--- config.mk ---
export PLATFORM = ihp-sg13g2
export DESIGN_NAME = mux4_scan_ctrl
export DESIGN_NICKNAME = d
export VERILOG_FILES = /design/src/rtl/mux_scan_pkg.sv /design/src/rtl/mux_scan_next_ch.sv /design/src/rtl/mux4_scan_ctrl.sv
export SDC_FILE = /design/constraint.sdc
export NUM_CORES = 1
export LEC_CHECK = 0
export BUFFER_PORTS_ARGS = -buffer_cell sg13g2_buf_2
export CAP_MARGIN = 20
export CELL_PAD_IN_SITES_DETAIL_PLACEMENT = 2
export CELL_PAD_IN_SITES_GLOBAL_PLACEMENT = 2
export CORE_MARGIN = 17
export CORE_UTILIZATION = 39
export CTS_CLUSTER_DIAMETER = 150
export CTS_CLUSTER_SIZE = 5
export DETAILED_ROUTE_END_ITERATION = 16
export PLACE_DENSITY_LB_ADDON = 0.3
export SYNTH_ARGS = -nofsm -noshare
export SYNTH_HDL_FRONTEND = slang
export SYNTH_HIERARCHICAL = 1
export SYNTH_SLANG_ARGS = --single-unit
--- constraint.sdc ---
create_clock -name clk -period 1.5 [get_ports clk]
set_input_delay 0.15 -clock clk [delete_from_list [all_inputs] [get_ports clk]]
set_output_delay 0.15 -clock clk [all_outputs]
set_load 0.02 [all_outputs]
--- src/rtl/mux_scan_pkg.sv ---
// Shared types for the 4-channel mux scanner: channel select, dwell counter and FSM states.
package mux_scan_pkg;
  localparam int NUM_CH = 4;

  typedef logic [1:0] sel_t;
  typedef logic [7:0] dwell_cnt_t;

  typedef enum logic [1:0] {
    IDLE     = 2'd0,
    DWELL_ST = 2'd1,
    HOLD     = 2'd2
  } scan_state_t;
endpackage

--- src/rtl/mux_scan_next_ch.sv ---
// Priority finder: lowest enabled channel (first_i=1) or lowest enabled channel strictly above cur_i.
module mux_scan_next_ch
  import mux_scan_pkg::*;
(
  input  logic [NUM_CH-1:0] mask_i,
  input  sel_t              cur_i,
  input  logic              first_i,
  output sel_t              next_o,
  output logic              found_o
);

  always_comb begin
    next_o  = '0;
    found_o = 1'b0;
    // Walk downwards so the lowest qualifying channel is the one left standing.
    for (int i = NUM_CH - 1; i >= 0; i--) begin
      if (mask_i[i] && (first_i || (i > int'(cur_i)))) begin
        next_o  = sel_t'(i);
        found_o = 1'b1;
      end
    end
  end

endmodule

--- src/rtl/mux4_scan_ctrl.sv ---
// Channel scanner driving mux selects S1/S0 and collecting Y into a 4-bit snapshot.
// Optional MUX_SCAN_CONTINUOUS_EN: restart a new scan directly on each snapshot handshake.
module mux4_scan_ctrl
  import mux_scan_pkg::*;
#(
  parameter int DWELL = 2
) (
  input  logic        clk,
  input  logic        rst,
  input  logic        start,
  input  logic [3:0]  chan_mask,
  input  logic        Y,
  output logic        S0,
  output logic        S1,
  output logic        busy,
  output logic [3:0]  snap_data,
  output logic        snap_valid,
  input  logic        snap_ready,
  output scan_state_t dbg_state_o
);

  localparam dwell_cnt_t CNT_LAST = dwell_cnt_t'(DWELL - 1);

  scan_state_t state_q, state_d;
  logic [3:0]  mask_q, mask_d;
  logic [3:0]  work_q, work_d;
  logic [3:0]  snap_data_q, snap_data_d;
  logic        snap_valid_q, snap_valid_d;
  logic        busy_q, busy_d;
  sel_t        ch_q, ch_d;
  dwell_cnt_t  cnt_q, cnt_d;

  sel_t        first_ch, nxt_ch;
  logic        first_found, nxt_found;
  logic [3:0]  work_merged;

  mux_scan_next_ch u_first (
    .mask_i  (chan_mask),
    .cur_i   (2'b00),
    .first_i (1'b1),
    .next_o  (first_ch),
    .found_o (first_found)
  );

  mux_scan_next_ch u_next (
    .mask_i  (mask_q),
    .cur_i   (ch_q),
    .first_i (1'b0),
    .next_o  (nxt_ch),
    .found_o (nxt_found)
  );

  always_comb begin
    work_merged       = work_q;
    work_merged[ch_q] = Y;
  end

  // Output handshake: a snapshot transfers on any rising edge where snap_valid && snap_ready;
  // snap_valid/snap_data are held stable until then and snap_ready alone has no effect.
  always_comb begin
    state_d      = state_q;
    mask_d       = mask_q;
    work_d       = work_q;
    snap_data_d  = snap_data_q;
    snap_valid_d = snap_valid_q;
    busy_d       = busy_q;
    ch_d         = ch_q;
    cnt_d        = cnt_q;
    case (state_q)
      IDLE: begin
        if (start && first_found) begin
          mask_d  = chan_mask;
          work_d  = '0;
          ch_d    = first_ch;
          cnt_d   = '0;
          busy_d  = 1'b1;
          state_d = DWELL_ST;
        end
      end
      DWELL_ST: begin
        if (cnt_q == CNT_LAST) begin
          cnt_d  = '0;
          work_d = work_merged;
          if (nxt_found) begin
            ch_d = nxt_ch;
          end else begin
            snap_data_d  = work_merged;
            snap_valid_d = 1'b1;
            state_d      = HOLD;
          end
        end else begin
          cnt_d = cnt_q + 8'd1;
        end
      end
      HOLD: begin
        if (snap_valid_q && snap_ready) begin
          snap_valid_d = 1'b0;
`ifdef MUX_SCAN_CONTINUOUS_EN
          if (first_found) begin
            mask_d  = chan_mask;
            work_d  = '0;
            ch_d    = first_ch;
            cnt_d   = '0;
            state_d = DWELL_ST;
          end else begin
            busy_d  = 1'b0;
            state_d = IDLE;
          end
`else
          busy_d  = 1'b0;
          state_d = IDLE;
`endif
        end
      end
      default: state_d = IDLE;
    endcase
  end

  always_ff @(posedge clk or posedge rst) begin
    if (rst) begin
      state_q      <= IDLE;
      mask_q       <= '0;
      work_q       <= '0;
      snap_data_q  <= '0;
      snap_valid_q <= 1'b0;
      busy_q       <= 1'b0;
      ch_q         <= '0;
      cnt_q        <= '0;
    end else begin
      state_q      <= state_d;
      mask_q       <= mask_d;
      work_q       <= work_d;
      snap_data_q  <= snap_data_d;
      snap_valid_q <= snap_valid_d;
      busy_q       <= busy_d;
      ch_q         <= ch_d;
      cnt_q        <= cnt_d;
    end
  end

  assign S1          = ch_q[1];
  assign S0          = ch_q[0];
  assign busy        = busy_q;
  assign snap_data   = snap_data_q;
  assign snap_valid  = snap_valid_q;
  assign dbg_state_o = state_q;

endmodule

---- Word level (Yosys, flattened, before mapping) ----
Cells that the tools add are included.
W data, S select, Z words.
storage, ports and cells
  bits in registers ....................... 26
  bits in latches ......................... 0
  bits in writable memories ............... 0
  ROM bits ................................ 0
  memories ................................ 0
cells by class
  $add $sub $neg .......................... 1
  $mul .................................... 0
  divide/modulo/power cells ............... 0
  magnitude comparators ................... 5
  equal/unequal tests ..................... 8
  shift operators ......................... 0
  multiplexer cells ....................... 38
  bitwise operators ....................... 1
  reduce and logical (&&, ||, !) cells .... 18
operators with widths
  kind                   number
  $mux W2                14
  $mux W8                2
  $pmux W8 S2            1
  $mux W1                12
  $reduce_and A4 Y1      3
  $ne A2 B2 Y1 const B   5
  $reduce_and A3 Y1      3
  $add A8 B1 Y8 const B  1
  $eq A8 B1 Y1 const B   1
  $mux W4                2
  $pmux W4 S2            1
  $logic_and A1 B1 Y1    6
  $pmux W2 S3            1
  $reduce_bool A2 Y1     3
  $bwmux W4              1
  $gt A2 B2 Y1 const A   2
  $pmux W1 S2            2
  $pmux W2 S2            1
  $reduce_and A2 Y1      2
  $lt A2 B3 Y1 const B   1
  $demux W1 S2           1
  $eq A2 B1 Y1 const B   1
  $eq A2 B2 Y1 const B   1
  $ge A2 B1 Y1 const B   1
  other kinds (3)        3

---- Logic depth before layout (Yosys ltp) ----
Gate-level depths: netlist of the first run.
  depth in word-level cells ............... 8
  gate-level depth with buffers ........... 8

---- Hierarchy ----
The synthesis of the first run kept the hierarchy.
modules (own cells, without submodules)
  module            times used  cells each  area each (um^2)  seq. area each (um^2)
  mux4_scan_ctrl    1           123         2324.2            1273.7
  mux_scan_next_ch  2           17          161.5             0.0

---- Worst setup path after synthesis of the first run ----
Ideal clock, no wire load.
  kind .................................... flip-flop to flip-flop
  start point ............................. reg ch_q[1]
  end point ............................... reg snap_data_q[0] (netlist: snap_data[0])
  library setup time ...................... 0.122 ns
  data arrival time ....................... 1.030 ns
  required time ........................... 1.378 ns
  slack ................................... 0.347 ns
  cell stages (with the launch flop) ...... 6
  period minus slack after synthesis ...... 1.153 ns
  cell sequence ........................... dfrbpq_1 > nor2b_2 > a21oi_2 > or2_1 > nor3_2 > mux2_1
between the ends
  word-level cells in the longest chain between the ends .. 7
  elaborated cells between the ends (all ways) .. 17
  those cells by class .................... order compare: 5; mux: 6; bitwise: 1; reduce/logical: 5
ends and longest elaborated chain
  what                                    RTL line                RTL
  start, declared                         mux4_scan_ctrl.sv:30    sel_t ch_q, ch_d;
  start signal, assigned                  mux4_scan_ctrl.sv:136   ch_q <= ch_d;
  $gt A2 B2 Y1                            mux_scan_next_ch.sv:17  if (mask_i[i] && (first_i || (i > int'(cur_i)))) begin
  $logic_and A1 B1 Y1                     mux_scan_next_ch.sv:17
  $mux W1 (2 in series)                   mux_scan_next_ch.sv:17
  $mux W1 (*)                             mux_scan_next_ch.sv:17
  via nxt_found                           mux4_scan_ctrl.sv:34    logic first_found, nxt_found;
  $not A1 Y1 (no source line) (*)         --
  $reduce_and A3 Y1 (no source line) (*)  --
  end signal, assigned                    mux4_scan_ctrl.sv:133   snap_data_q <= snap_data_d;
  end, declared                           mux4_scan_ctrl.sv:27    logic [3:0] snap_data_q, snap_data_d;
Mark *: on every way through the listed nets, which the timed path passes. The rest lies on a longest branch.
A chain may end at the register's enable or synchronous reset.

---- Worst setup path in the final report of the first run ----
  start point ............................. reg cnt_q[4]
  end point ............................... reg snap_data_q[2] (netlist: snap_data[2])
between the ends
  word-level cells in the longest chain between the ends .. 2
ends and longest elaborated chain
  what                                RTL line               RTL
  start, declared                     mux4_scan_ctrl.sv:31   dwell_cnt_t cnt_q, cnt_d;
  start signal, assigned              mux4_scan_ctrl.sv:137  cnt_q <= cnt_d;
  $eq A8 B1 Y1                        mux4_scan_ctrl.sv:81   if (cnt_q == CNT_LAST) begin
  $reduce_and A3 Y1 (no source line)  --
Every way passes these cells.

==> results by stage, run 1 <==
Run status:
- The run finished with clean final reports.

Logic synthesis:
- Summing every instance area after synthesis gives 2647 µm².
- The number of distinct library cells after synthesis is 30.
- After synthesis the netlist holds a flip-flop and latch count of 26.
- The register area share after synthesis is 0.4812.
- The Yosys step of the flow raised 5 warnings.
- Synthesis produced 157 cells.
- dfrbpq_1 takes more of the synthesized area than any other cell.
- Averaged over all synthesized cells, the footprint is 16.86 µm².
- The share of synthesized area in the top cell type comes to 0.4812.
- Sorting the synthesized cells by area gives the leading types as dfrbpq_1, mux2_1, nor2b_1.

Drt:
- Wires add up to 5323 µm.
- After detailed routing, the wire length on Metal2 is 2986 µm.
- The DRC marker count from the first detailed-route iteration is 66.
- The mean routed wirelength per cell is 26.35 µm.
- The first detailed-routing pass took 4 iterations.
- In this run the remaining antenna-violating nets after routing total 0.
- The via density per instance is 6.089.
- In the detailed route, the total length drawn on Metal4 is 58 µm.
- The via total after detailed routing is 1230.
- The total DRC errors in the routed layout is 0.
- The Metal3 wire length is 2278 µm.

Timing:
- In this run the tightest slew margin relative to its limit is 0.8947.
- For the pin with the worst max-slew slack, the measured transition is 0.2641 ns.
- The final count of pins violating max slew came to 0.
- Dividing the final minimum period by the clock period gives 0.8288.
- Setup repair after global routing left no endpoint under its margin.
- For the final routed database, the setup TNS stands at 0 ns.
- Setup violations remaining at the end of the flow were counted as 0.
- The clock period minus worst slack is 1.243 ns.
- The hold violation total from the final report is 0.
- The max-fanout violation count is 0.
- Timing would allow up to 804.3 MHz.
- Clock skew on the completed layout was measured at 0.004987 ns.

Setup path:
- The required time reported for the critical path endpoint is 1.59 ns.
- The cell family with the largest share of critical-path delay is simple AND/OR/NAND/NOR gates.
- The delay of the slowest cell on the worst path is 0.24 ns.
- The startpoint kind of the worst setup timing path is a register.
- The critical path goes through or4_1 > or3_2 > nor3_2 > mux2_1.
- The worst setup path is captured at a register.
- The number of buffers and inverters on the critical path is 0.
- In this run the worst path has a maximum fanout of 6.
- In this run the critical register-to-register path is launched from cnt_q[4].
- The worst flop-to-flop path endpoint is snap_data[2].
- Measured in cells, the most critical reg-to-reg path has a length of 4.
- The slowest stage of the critical path is the or4_1 cell.
- For flop-to-flop paths, the worst setup slack is 0.26 ns.
- At the worst endpoint, the arrival time is 1.33 ns.
- The critical path class is register to register.

Placed design:
- At the end of routability-driven placement, the weighted congestion stood at 0.4749.
- The number of port buffers is 18.
- The detailed placement HPWL is 4332 µm.
- The placed cell count is 195.

Power and ir drop:
- Power spread over the standard cell area amounts to 856.7 nW/µm².
- The worst vdd rail ir drop is 4.853 mV.
- The net load switching power is 0.7433 mW.
- The combinational fraction of design power is 0.322.
- The design internal power is 1.860 mW.
- The leakage power is 223.7 nW.
- The part of the power in the clock network is 0.109.
- Of the total power, registers draw 0.569.
- The net switching fraction of the power is 0.2855.
- The overall power is 2.604 mW.

Floorplan:
- The starting density of the core is 0.4063.
- 19 I/O pins were placed.
- The flow inserted 0 tap cells.
- The full die area is 13550 µm².
- The die width is 116.4 µm.
- The total area inside the core boundary comes to 6516 µm².
- The number of placement rows is 21.
- The height of the chip is 116.4 µm.

GRT:
- The first global-routing pass estimated 8805 µm of wire.
- The initial antenna violation count is 0.
- The largest net degree at the start of global routing is 9.
- The number of global-route vias before repair is 1373.
- Across every metal layer, demand over resource in global routing totals 0.05758.
- The overall overflow remaining after global route is 0.

Min path:
- For hold timing, the worst endpoint is mask_q[3].
- In this run the worst hold path is classified as input pin to register.
- Counting instances, the worst hold path has a depth of 2.
- In this run the most critical hold path is launched from chan_mask[3].

CTS:
- The clock edge transition at the registers on the reported setup and hold paths is 0.05 ns.
- The clock passes through at most 2 buffers.
- The post-CTS resize count is 0.
- The TritonCTS buffer count is 5.
- For this design, the sink count on the clock tree is 26.
- The clock insertion delay at the later pin of the skew report is 0.20 ns.
- The number of H-tree levels is 2.
- The TritonCTS clock tree is built.
- The number of setup buffers added after CTS is 0.
- The number of buffers inserted by hold repair at cts is 0.
- The cell sitting at the root of the clock tree is a buf_4.

Cells and area:
- The area overhead of the layout relative to synthesis is 14.80%.
- The share of post-route cells with drive strength above 1 is 0.1535.
- In the final design database the tool counted 211 nets.
- 0 antenna diodes ended up in the layout.
- The finished layout holds 202 standard cells, fillers aside.
- Measured on the finished design, the core utilization comes to 0.4664.

Flow run:
- The max-cap violation count is 0.
[cell families (layout without fill, tap and decap cells)]
kind of cell | after synthesis | after routing | synth area share
buffers and inverters | 8 | 41 | 0.01851
and+or+nand+nor | 73 | 73 | 0.2598
other | 2 | 14 | 0.005483
DFF | 26 | 26 | 0.4812
xor gates and xnor gates | 3 | 3 | 0.01645
AOI/OAI and AO/OA | 29 | 29 | 0.1090
muxes | 16 | 16 | 0.1097
[flip-flops by register name, summed over array words and instances (netlist names)]
name / cells
work_q: 4
mask_q: 4
cnt_q: 8
snap_data: 4
busy: 1
snap_valid: 1
dbg_state_o: 2
ch_q: 2
[stage by stage]
| step | setup WS (ns) | hold WS [ns] | cell area (µm²) |
|---|---|---|---|
| floorplan | 0.3475 | 0.2791 | 2734 |
| global placement | 0.1309 | 0.3011 | 2956 |
| detailed placement | 0.07663 | 0.3123 | 2956 |
| CTS | 0.2530 | 0.1576 | 3039 |
| global route | 0.1802 | 0.1516 | 3039 |
| finish | 0.2567 | 0.1619 | 3039 |
[synthesized netlist by cell type]
| cell type | n |
|---|---|
| o21ai_1 | 13 |
| or2_1 | 4 |
| nor3_2 | 2 |
| or3_1 | 2 |
| buf_1 | 3 |
| a21oi_2 | 2 |
| a21o_1 | 3 |
| mux2_1 | 16 |
| tielo | 1 |
| nor3_1 | 4 |
| or4_1 | 1 |
| nand2_1 | 10 |
| dfrbpq_1 | 26 |
| inv_1 | 5 |
| nor2b_2 | 2 |
| and4_1 | 1 |
| xnor2_1 | 3 |
| nand3b_1 | 2 |
| tiehi | 1 |
| nand2b_1 | 8 |
| or2_2 | 1 |
| and2_1 | 1 |
| nor4_1 | 3 |
| a22oi_1 | 2 |
| nor2b_1 | 14 |
| nand3_1 | 4 |
| nand4_1 | 2 |
| a21oi_1 | 9 |
| or3_2 | 1 |
| nor2_1 | 11 |
[power by group through the flow]
stage | combinational, mW | sequential, mW | clock [mW]
detailed placement | 0.840 | 1.49 | 0
CTS | 0.848 | 1.48 | 0.288
global placement | 0.807 | 1.48 | 0
global route | 0.934 | 1.52 | 0.312
floorplan | 0.554 | 1.50 | 0
finish | 0.839 | 1.48 | 0.284
[how the worst max path moves through the flow]
| stage | startpoint | to | slack [ns] | depth (start not counted) |
|---|---|---|---|---|
| after floorplan | ch_q[1] | snap_data[0] | 0.35 | 5 |
| after global placement | chan_mask[1] | cnt_q[4] | 0.13 | 9 |
| after detailed placement | chan_mask[1] | cnt_q[6] | 0.08 | 9 |
| after CTS | cnt_q[4] | snap_data[2] | 0.25 | 4 |
| after global routing | chan_mask[1] | work_q[1] | 0.18 | 9 |
| final | cnt_q[4] | snap_data[2] | 0.26 | 4 |
[worst register-to-register path, delay by kind of cell (launching register included)]
family	cells	stage delay (ns)
DFF	1	0.23
muxes	1	0.22
and+or+nand+nor	3	0.69
[placed cells by master, fill, tap and decap left out, types with 2 or more instances in the layout]
master	n
dfrbpq_1	26
nand2b_1	8
a21oi_2	2
tielo	10
or3_1	2
or2_1	4
nor3_2	2
buf_2	18
nand3_1	4
nand2_1	10
nand4_1	2
nor2_1	11
nor2b_2	2
o21ai_1	13
nor2b_1	14
inv_1	7
nor3_1	4
buf_1	11
mux2_1	16
xnor2_1	3
a22oi_1	2
buf_4	5
nor4_1	3
nand3b_1	2
tiehi	4
a21oi_1	9
a21o_1	3
[final cells by class]
| cell class | count | area (µm²) |
|---|---|---|
| clock inverter | 2 | 10.89 |
| clock buffer | 5 | 72.58 |
| inverter | 5 | 27.22 |
| fill | 433 | 3476 |
| multi-input combinational | 121 | 1310 |
| sequential | 26 | 1274 |
| tie | 14 | 101.6 |
| timing repair buffer | 29 | 243.1 |
[layer usage]
layer	vias to the layer above	share of wire	global-route usage
Metal3	12	0.43	0.08661
Metal4	0	0.011	0
Metal5	-	0	0
Metal2	577	0.56	0.1523
Metal1	641	-	-
No activity file was read; power rests on OpenSTA's default activity.
==> inputs of run 2 (changes only) <==
clock period = 1.2 ns   (was 1.5 ns; I/O delays follow)
==> results by stage, run 2 (synthesized netlist as in run 1, its figures left out) <==
Floorplan:
- The number of placement rows came to 21 (unchanged).
- The height of the chip is 116.4 µm (unchanged).
- The full die area came to 13550 µm² (unchanged).
- The number of I/O pins was 19 (unchanged).
- The tap cell count came to 0 (unchanged).
- The die width is 116.4 µm (unchanged).
- The starting density of the core was 0.4063 (unchanged).
- The area of the core is 6516 µm² (unchanged).

Drt:
- The remaining antenna violation count after routing came to 0 (unchanged).
- The total DRC errors in the routed layout is 0 (unchanged).
- The via total after detailed routing is 1228 (-0.16%).
- The total wire length is 5364 µm (+0.77%).
- The number of iterations in the first detailed-routing pass is 4 (unchanged).
- The mean routed wirelength per cell was 25.54 µm (-3.1%).
- The DRC marker count from the first detailed-route iteration is 42 (-36%).
- The via density per instance is 5.848 (-4.0%).

Setup path:
- Traced cell by cell, the critical path runs through or4_1 > or3_2 > nor3_2 > buf_1 > buf_1 > or2_2.
- The slowest cell on the critical path is or4_1.
- STA classifies the critical path endpoint as a register.
- The worst flop-to-flop path endpoint is dbg_state_o[1].
- The delay of the slowest cell on the worst path was 0.22 ns (-0.02 ns).
- The total number of cells along the worst setup path was 6 (+2).
- The worst register-to-register path begins at cnt_q[5].
- The top fanout value on the critical path is 2 (-4).
- Broken down by cell family, the worst path's largest delay share belongs to simple AND/OR/NAND/NOR gates.
- The arrival time of the worst setup path is 1.22 ns (-0.11 ns).
- Following the worst setup path forward leads to its endpoint at dbg_state_o[1].
- The depth of the worst register-to-register path is 6 (+2).
- The critical path is of the register to register type.
- The startpoint kind of the worst setup timing path is a register.
- The buffers plus inverters on the worst setup path is 2 (+2).
- The most prevalent standard cell on the critical path is buf_1.
- The required time reported for the critical path endpoint is 1.29 ns (-0.30 ns).
- Tracing the worst setup path back leads to its startpoint at cnt_q[5].
- The register-to-register path setup slack is 0.06 ns (-0.19 ns).

GRT:
- The number of global-route vias before repair is 1321 (-3.8%).
- The total global routing track utilization is 0.05780 (+0.0002246).
- The overall overflow remaining after global route is 0 (unchanged).
- The first-pass GRT wire length came to 8726 µm (-0.90%).
- The largest net degree at the start of global routing came to 9 (unchanged).
- The initial antenna violation count is 0 (unchanged).

Power and ir drop:
- The leakage power came to 217.9 nW (-2.6%).
- The worst vdd rail ir drop came to 5.533 mV (+14%).
- The areal power density over the cells is 1050 nW/µm² (+23%).

CTS:
- The number of H-tree levels is 2 (unchanged).
- The worst-case clock buffer depth is 2 (unchanged).
- The clock insertion delay at the later pin of the skew report was 0.20 ns (about the same).
- Clock tree synthesis selected as its root buffer the cell buf_4.
- The TritonCTS buffer count was 5 (unchanged).
- The total clock sinks is 26 (unchanged).
- The number of buffers inserted by hold repair at cts is 0 (unchanged).
- The clock edge transition at the registers on the reported setup and hold paths is 0.05 ns (about the same).
- The TritonCTS clock tree is built.

Cells and area:
- The register with the most flip-flops in the final layout is cnt_q.
- The library cells used most frequently in the layout, excluding fill and tap cells, are dfrbpq_1, buf_2, mux2_1, buf_1, nor2b_1.
- The count of filler cells inserted in the layout is 442 (+2.1%).
- The share of post-route cells with drive strength above 1 is 0.1762 (+0.02273).
- The final cell area excluding filler cells was 3132 µm² (+3.0%).
- The net total in the final layout is 219 (+3.8%).
- The final non-filler cell total is 210 (+4.0%).
- The final standard cell utilization of the core is 0.4806 (+0.01420).
- The total area of multi-input combinational cells is 1323 µm² (+0.97%).
- The library cell used most frequently in the layout, excluding fill and tap cells, is dfrbpq_1.
- The area taken by flip-flops and latches came to 1274 µm² (unchanged).
- The area overhead of the layout relative to synthesis is 18.30%.
- The flip-flop count of the largest register after layout is 8 (unchanged).
- The number of antenna diodes came to 0 (unchanged).

Placed design:
- The post-detailed-placement cell area is 3028 µm² (+2.5%).
- The detailed placement HPWL was 4340 µm (+0.18%).
- The number of port buffers is 18 (unchanged).
- The weighted congestion reported at the end of routability-driven placement was 0.4759 (+0.21%).
- The placed cell count was 202 (+3.6%).

Timing:
- The clock period minus worst slack is 1.136 ns (-0.1069 ns).
- The hold violation total from the final report is 0 (unchanged).
- The worst slew slack as a fraction of its limit was 0.8993 (+0.004680).
- The final count of pins violating max slew is 0 (unchanged).
- The top achievable clock speed is 880.0 MHz (+9.4%).
- The transition time at the pin with the least slew margin came to 0.2524 ns (-0.01173 ns).
- The max-fanout violation count was 0 (unchanged).
- The maximum clock skew at final layout came to 0.004592 ns (-0.0003957 ns).
- The worst hold slack is 0.1302 ns (-0.03168 ns).
- The sum of negative setup slack is 0 ns (unchanged).
- The setup violation total in the final timing report was 0 (unchanged).
- The post-route fraction of the period consumed by the critical path is 0.9469 (+0.1181).

Min path:
- The min-delay analysis places its worst path in the category input pin to register.

Run status:
- The flow ran to the end, and the final reports show no timing, DRC or antenna violations.

Flow run:
- The max-cap violation count was 0 (unchanged).
==> run 2: changes by cell type in the layout (fill, tap and decap cells not counted) <==
cell      change
nand2b_1      -1
buf_2         +3
buf_8         +1
nor3_1        -1
buf_1         +4
nand2b_2      +1
nor3_2        +1
==> run 2: area by class of cell <==
| type | instances | share of cell area |
|---|---|---|
| inverter | 5 | 0.008691 |
| clock inverter | 2 | 0.003476 |
| sequential | 26 | 0.4067 |
| tie | 14 | 0.03245 |
| multi-input combinational | 121 | 0.4224 |
| timing repair buffer | 37 | 0.1031 |
| clock buffer | 5 | 0.02318 |
==> run 2: worst register-to-register path, stage delays in order, from the launching register on <==
cell and delay [ns]:
dfrbpq_1 0.19, or4_1 0.22, or3_2 0.21, nor3_2 0.14
buf_1 0.11, buf_1 0.08, or2_2 0.08
==> run 2: power by group <==
part	internal, mW	switching [mW]
sequential	1.64	0.178
clock	0.159	0.187
combinational	0.558	0.565
total	2.36	0.930
==> run 2: worst min-delay path by stage <==
stage	start	to	slack [ns]	depth (start not counted)
after floorplan	Y	work_q[3]	0.25	1
after global placement	busy	busy	0.31	1
after detailed placement	snap_data[3]	snap_data[3]	0.31	1
after CTS	chan_mask[2]	mask_q[2]	0.12	2
after global routing	chan_mask[3]	mask_q[3]	0.12	2
final	chan_mask[2]	mask_q[2]	0.13	2
==> run 2: repair_timing <==
item | 4_1_cts | 5_1_grt
endpoints found under the setup margin | 0 | 6
gates resized for setup | 0 | 2
setup buffers | 0 | 1
==> run 2: routing by layer <==
metal,global-route usage,routed length (µm)
Metal3,0.07958,2025
Metal5,0,0
Metal4,0,60
Metal2,0.1628,3277
==> run 2: metrics by stage <==
step	setup slack, ns	power (mW)
2_1_floorplan	0.04750	2.565
3_3_place_gp	0.03819	2.891
3_5_place_dp	-0.08070	2.955
4_1_cts	0.02578	3.314
5_1_grt	-0.007424	3.502
6_report	0.06368	3.290
==> inputs of run 3 (changes only) <==
ABC_AREA = 1   (was default)
CORE_MARGIN = default   (was 17)
CORE_UTILIZATION = 37   (was 39)
==> results by stage, run 3 <==
Setup path:
- The critical path class is register to register.
- The critical path goes through nand3_1 > a22oi_1 > nand2b_1 > nand2b_2 > buf_1 > buf_1 > nand3_1 > nand2_1 > nand2_1.
- The arrival time of the worst setup path is 1.23 ns (about the same).
- The depth of the worst register-to-register path is 9 (+3).
- The required time reported for the critical path endpoint came to 1.28 ns (about the same).
- The kind of cell with the highest combined delay along the critical path is simple AND/OR/NAND/NOR gates.
- The buffers plus inverters on the worst setup path is 2 (unchanged).
- The total number of cells along the worst setup path came to 9 (+3).
- The top fanout value on the critical path is 3 (+1).
- The worst setup path is captured at a register.
- The largest individual stage delay along the critical path comes from the cell dfrbpq_2.
- The delay of the slowest cell on the worst path is 0.20 ns (-0.02 ns).
- The startpoint kind of the worst setup timing path is a register.

Floorplan:
- The height of the chip came to 119.4 µm (+2.5%).
- The full die area is 14240 µm² (+5.2%).
- The tap cell count came to 0 (unchanged).
- The number of placement rows is 21 (unchanged).
- The die width is 119.4 µm (+2.5%).
- The starting density of the core was 0.3948 (-0.01146).
- The number of I/O pins is 19 (unchanged).
- The area of the core came to 6668 µm² (+2.3%).

Drt:
- The remaining antenna violation count after routing is 0 (unchanged).
- The total DRC errors in the routed layout is 0 (unchanged).
- The total wire length is 5358 µm (-0.11%).
- The mean routed wirelength per cell was 23.40 µm (-8.4%).
- The DRC marker count from the first detailed-route iteration is 57 (+36%).
- The via density per instance is 5.419 (-7.3%).
- The via total after detailed routing is 1241 (+1.1%).
- The number of iterations in the first detailed-routing pass is 4 (unchanged).

Cells and area:
- Relative to the synthesized area, the layout overhead comes to 16.88%.
- The flip-flop count of the largest register after layout was 8 (unchanged).
- The final standard cell utilization of the core is 0.4615 (-0.01915).
- The net total in the final layout is 238 (+8.7%).
- The final non-filler cell total is 229 (+9.0%).
- Leaving out fill and tap cells, the most frequent cells in the layout are nand2_1, dfrbpq_1, inv_1, buf_2.
- Counting flops per register, the top entry is cnt_q.
- The share of post-route cells with drive strength above 1 is 0.2358 (+0.05962).
- The most common cell after layout, fill and taps aside is nand2_1.
- The number of antenna diodes is 0 (unchanged).

CTS:
- The number of buffers inserted by hold repair at cts is 0 (unchanged).
- The cell chosen for the clock root is buf_4.
- The TritonCTS clock tree is built.
- The number of H-tree levels came to 2 (unchanged).
- The TritonCTS buffer count is 5 (unchanged).
- The total clock sinks is 26 (unchanged).
- The clock insertion delay at the later pin of the skew report is 0.20 ns (about the same).
- The worst-case clock buffer depth is 2 (unchanged).
- The clock edge transition at the registers on the reported setup and hold paths came to 0.05 ns (about the same).

Placed design:
- The weighted congestion reported at the end of routability-driven placement was 0.4437 (-6.8%).
- The placed cell count is 215 (+6.4%).
- The number of port buffers is 18 (unchanged).
- The detailed placement HPWL is 4193 µm (-3.4%).
- The worst slack at placement is 0.004460 ns (+0.08517 ns).

Flow run:
- The max-cap violation count came to 0 (unchanged).

GRT:
- The initial antenna violation count is 0 (unchanged).
- The largest net degree at the start of global routing is 9 (unchanged).
- The first-pass GRT wire length is 8395 µm (-3.8%).
- The total global routing track utilization is 0.05326 (-0.004546).
- The overall overflow remaining after global route is 0 (unchanged).
- The number of global-route vias before repair was 1305 (-1.2%).

Timing:
- The transition time at the pin with the least slew margin was 0.2370 ns (-0.01540 ns).
- The setup violation total in the final timing report is 0 (unchanged).
- The post-route fraction of the period consumed by the critical path is 0.9647 (+0.01780).
- The maximum clock skew at final layout is 0.004450 ns (-0.0001417 ns).
- The top achievable clock speed was 863.8 MHz (-1.8%).
- The max-fanout violation count is 0 (unchanged).
- The worst slew slack as a fraction of its limit came to 0.9055 (+0.006141).
- The clock period minus worst slack is 1.158 ns (+0.02135 ns).
- The sum of negative setup slack is 0 ns (unchanged).
- The final count of pins violating max slew is 0 (unchanged).
- The final worst slack is 0.04233 ns (-0.02135 ns).
- The hold violation total from the final report came to 0 (unchanged).

Logic synthesis:
- The number of flip-flops and latches in the synthesized netlist is 26 (unchanged).
- The cell taking the most area after synthesis is dfrbpq_1.
- In the synthesized netlist the dominant register cell turns out to be dfrbpq_1.
- The register area share after synthesis is 0.4838 (+0.002653).
- The average size of a mapped cell came to 14.55 µm² (-14%).
- The number of distinct library cells after synthesis is 22 (-27%).
- The count of synthesis-stage warnings from yosys is 5 (unchanged).
- The area fraction of the dominant cell type after synthesis is 0.4838 (+0.002653).
- In the post-synthesis netlist, the cell with the most instances is nand2_1.
- Ranked by instance count, the synthesized netlist is headed by nand2_1, dfrbpq_1, inv_1.
- By area the synthesized netlist is led by dfrbpq_1, nand2_1, nand3_1.
- The post-synthesis instance area is 2633 µm² (-0.55%).
- The synthesized instance count came to 181 (+15%).

Min path:
- The hold-critical path depth is 2 (unchanged).
- The path type of the worst min-delay path is input pin to register.

Power and ir drop:
- The areal power density over the cells is 1083 nW/µm² (+3.1%).
- The leakage power was 232.0 nW (+6.5%).
- The worst vdd rail ir drop is 8.038 mV (+45%).

Run status:
- The run finished with clean final reports.
-- run 3: cell types whose count changed after synthesis, sizes merged, moves of 4 or more --
| cell | previous run | this run |
|---|---|---|
| or2 | 5 | 1 |
| nor2 | 11 | 17 |
| nand2 | 10 | 50 |
| nor2b | 16 | 1 |
| inv | 5 | 26 |
| mux2 | 16 | 4 |
| nand3 | 4 | 13 |
| a21oi | 11 | 15 |
-- run 3: logic make-up after synthesis --
logic type	after synthesis	synth area share
multiplexers	4	0.02757
flip-flops	26	0.4838
buffers and inverters	28	0.08201
AO/OA/AOI/OAI	29	0.1075
other	2	0.005514
AND/OR/NAND/NOR	92	0.2936
-- run 3: worst paths after layout --
path	from	slack, ns	endpoint
setup / recovery	ch_q[0]	0.04	ch_q[0]
hold reg to reg	snap_data[2]	0.29	snap_data[2]
min in group asynchronous	rst	0.29	work_q[0]
hold / removal	chan_mask[0]	0.12	mask_q[0]
max in group asynchronous	rst	0.61	ch_q[1]
setup reg to reg	ch_q[0]	0.04	ch_q[0]
-- run 3: area by class of cell --
type | count | area (µm²)
Clock inverter | 2 | 10.89
Clock buffer | 5 | 72.58
Multi-Input combinational cell | 125 | 1129
Sequential cell | 26 | 1277
Fill cell | 460 | 3591
Timing Repair Buffer | 37 | 361.1
Tie cell | 8 | 58.06
Inverter | 26 | 168.7
-- run 3: repair_timing --
| item | 4_1_cts | 5_1_grt |
|---|---|---|
| setup buffers | 0 | 7 |
| setup endpoints to repair | 0 | 4 |
| gates resized for setup | 0 | 2 |
-- run 3: power by group --
part | total, mW | switching (mW) | internal (mW)
Clock | 0.347 | 0.188 | 0.159
Combinational | 1.29 | 0.767 | 0.519
Sequential | 1.70 | 0.127 | 1.57
-- run 3: per-stage QoR --
stage	power [mW]	instance area, µm²	hold slack (ns)
6_report	3.334	3077	0.1208
5_1_grt	3.584	3077	0.1123
4_1_cts	3.326	3023	0.1164
3_5_place_dp	2.971	2939	0.2837
3_3_place_gp	2.901	2939	0.2773
2_1_floorplan	2.533	2676	0.2513
-- run 3: metal layers --
metal	GRT usage	wire length (µm)
Metal4	0	69
Metal5	0	0
Metal3	0.06836	1816
Metal2	0.1555	3472
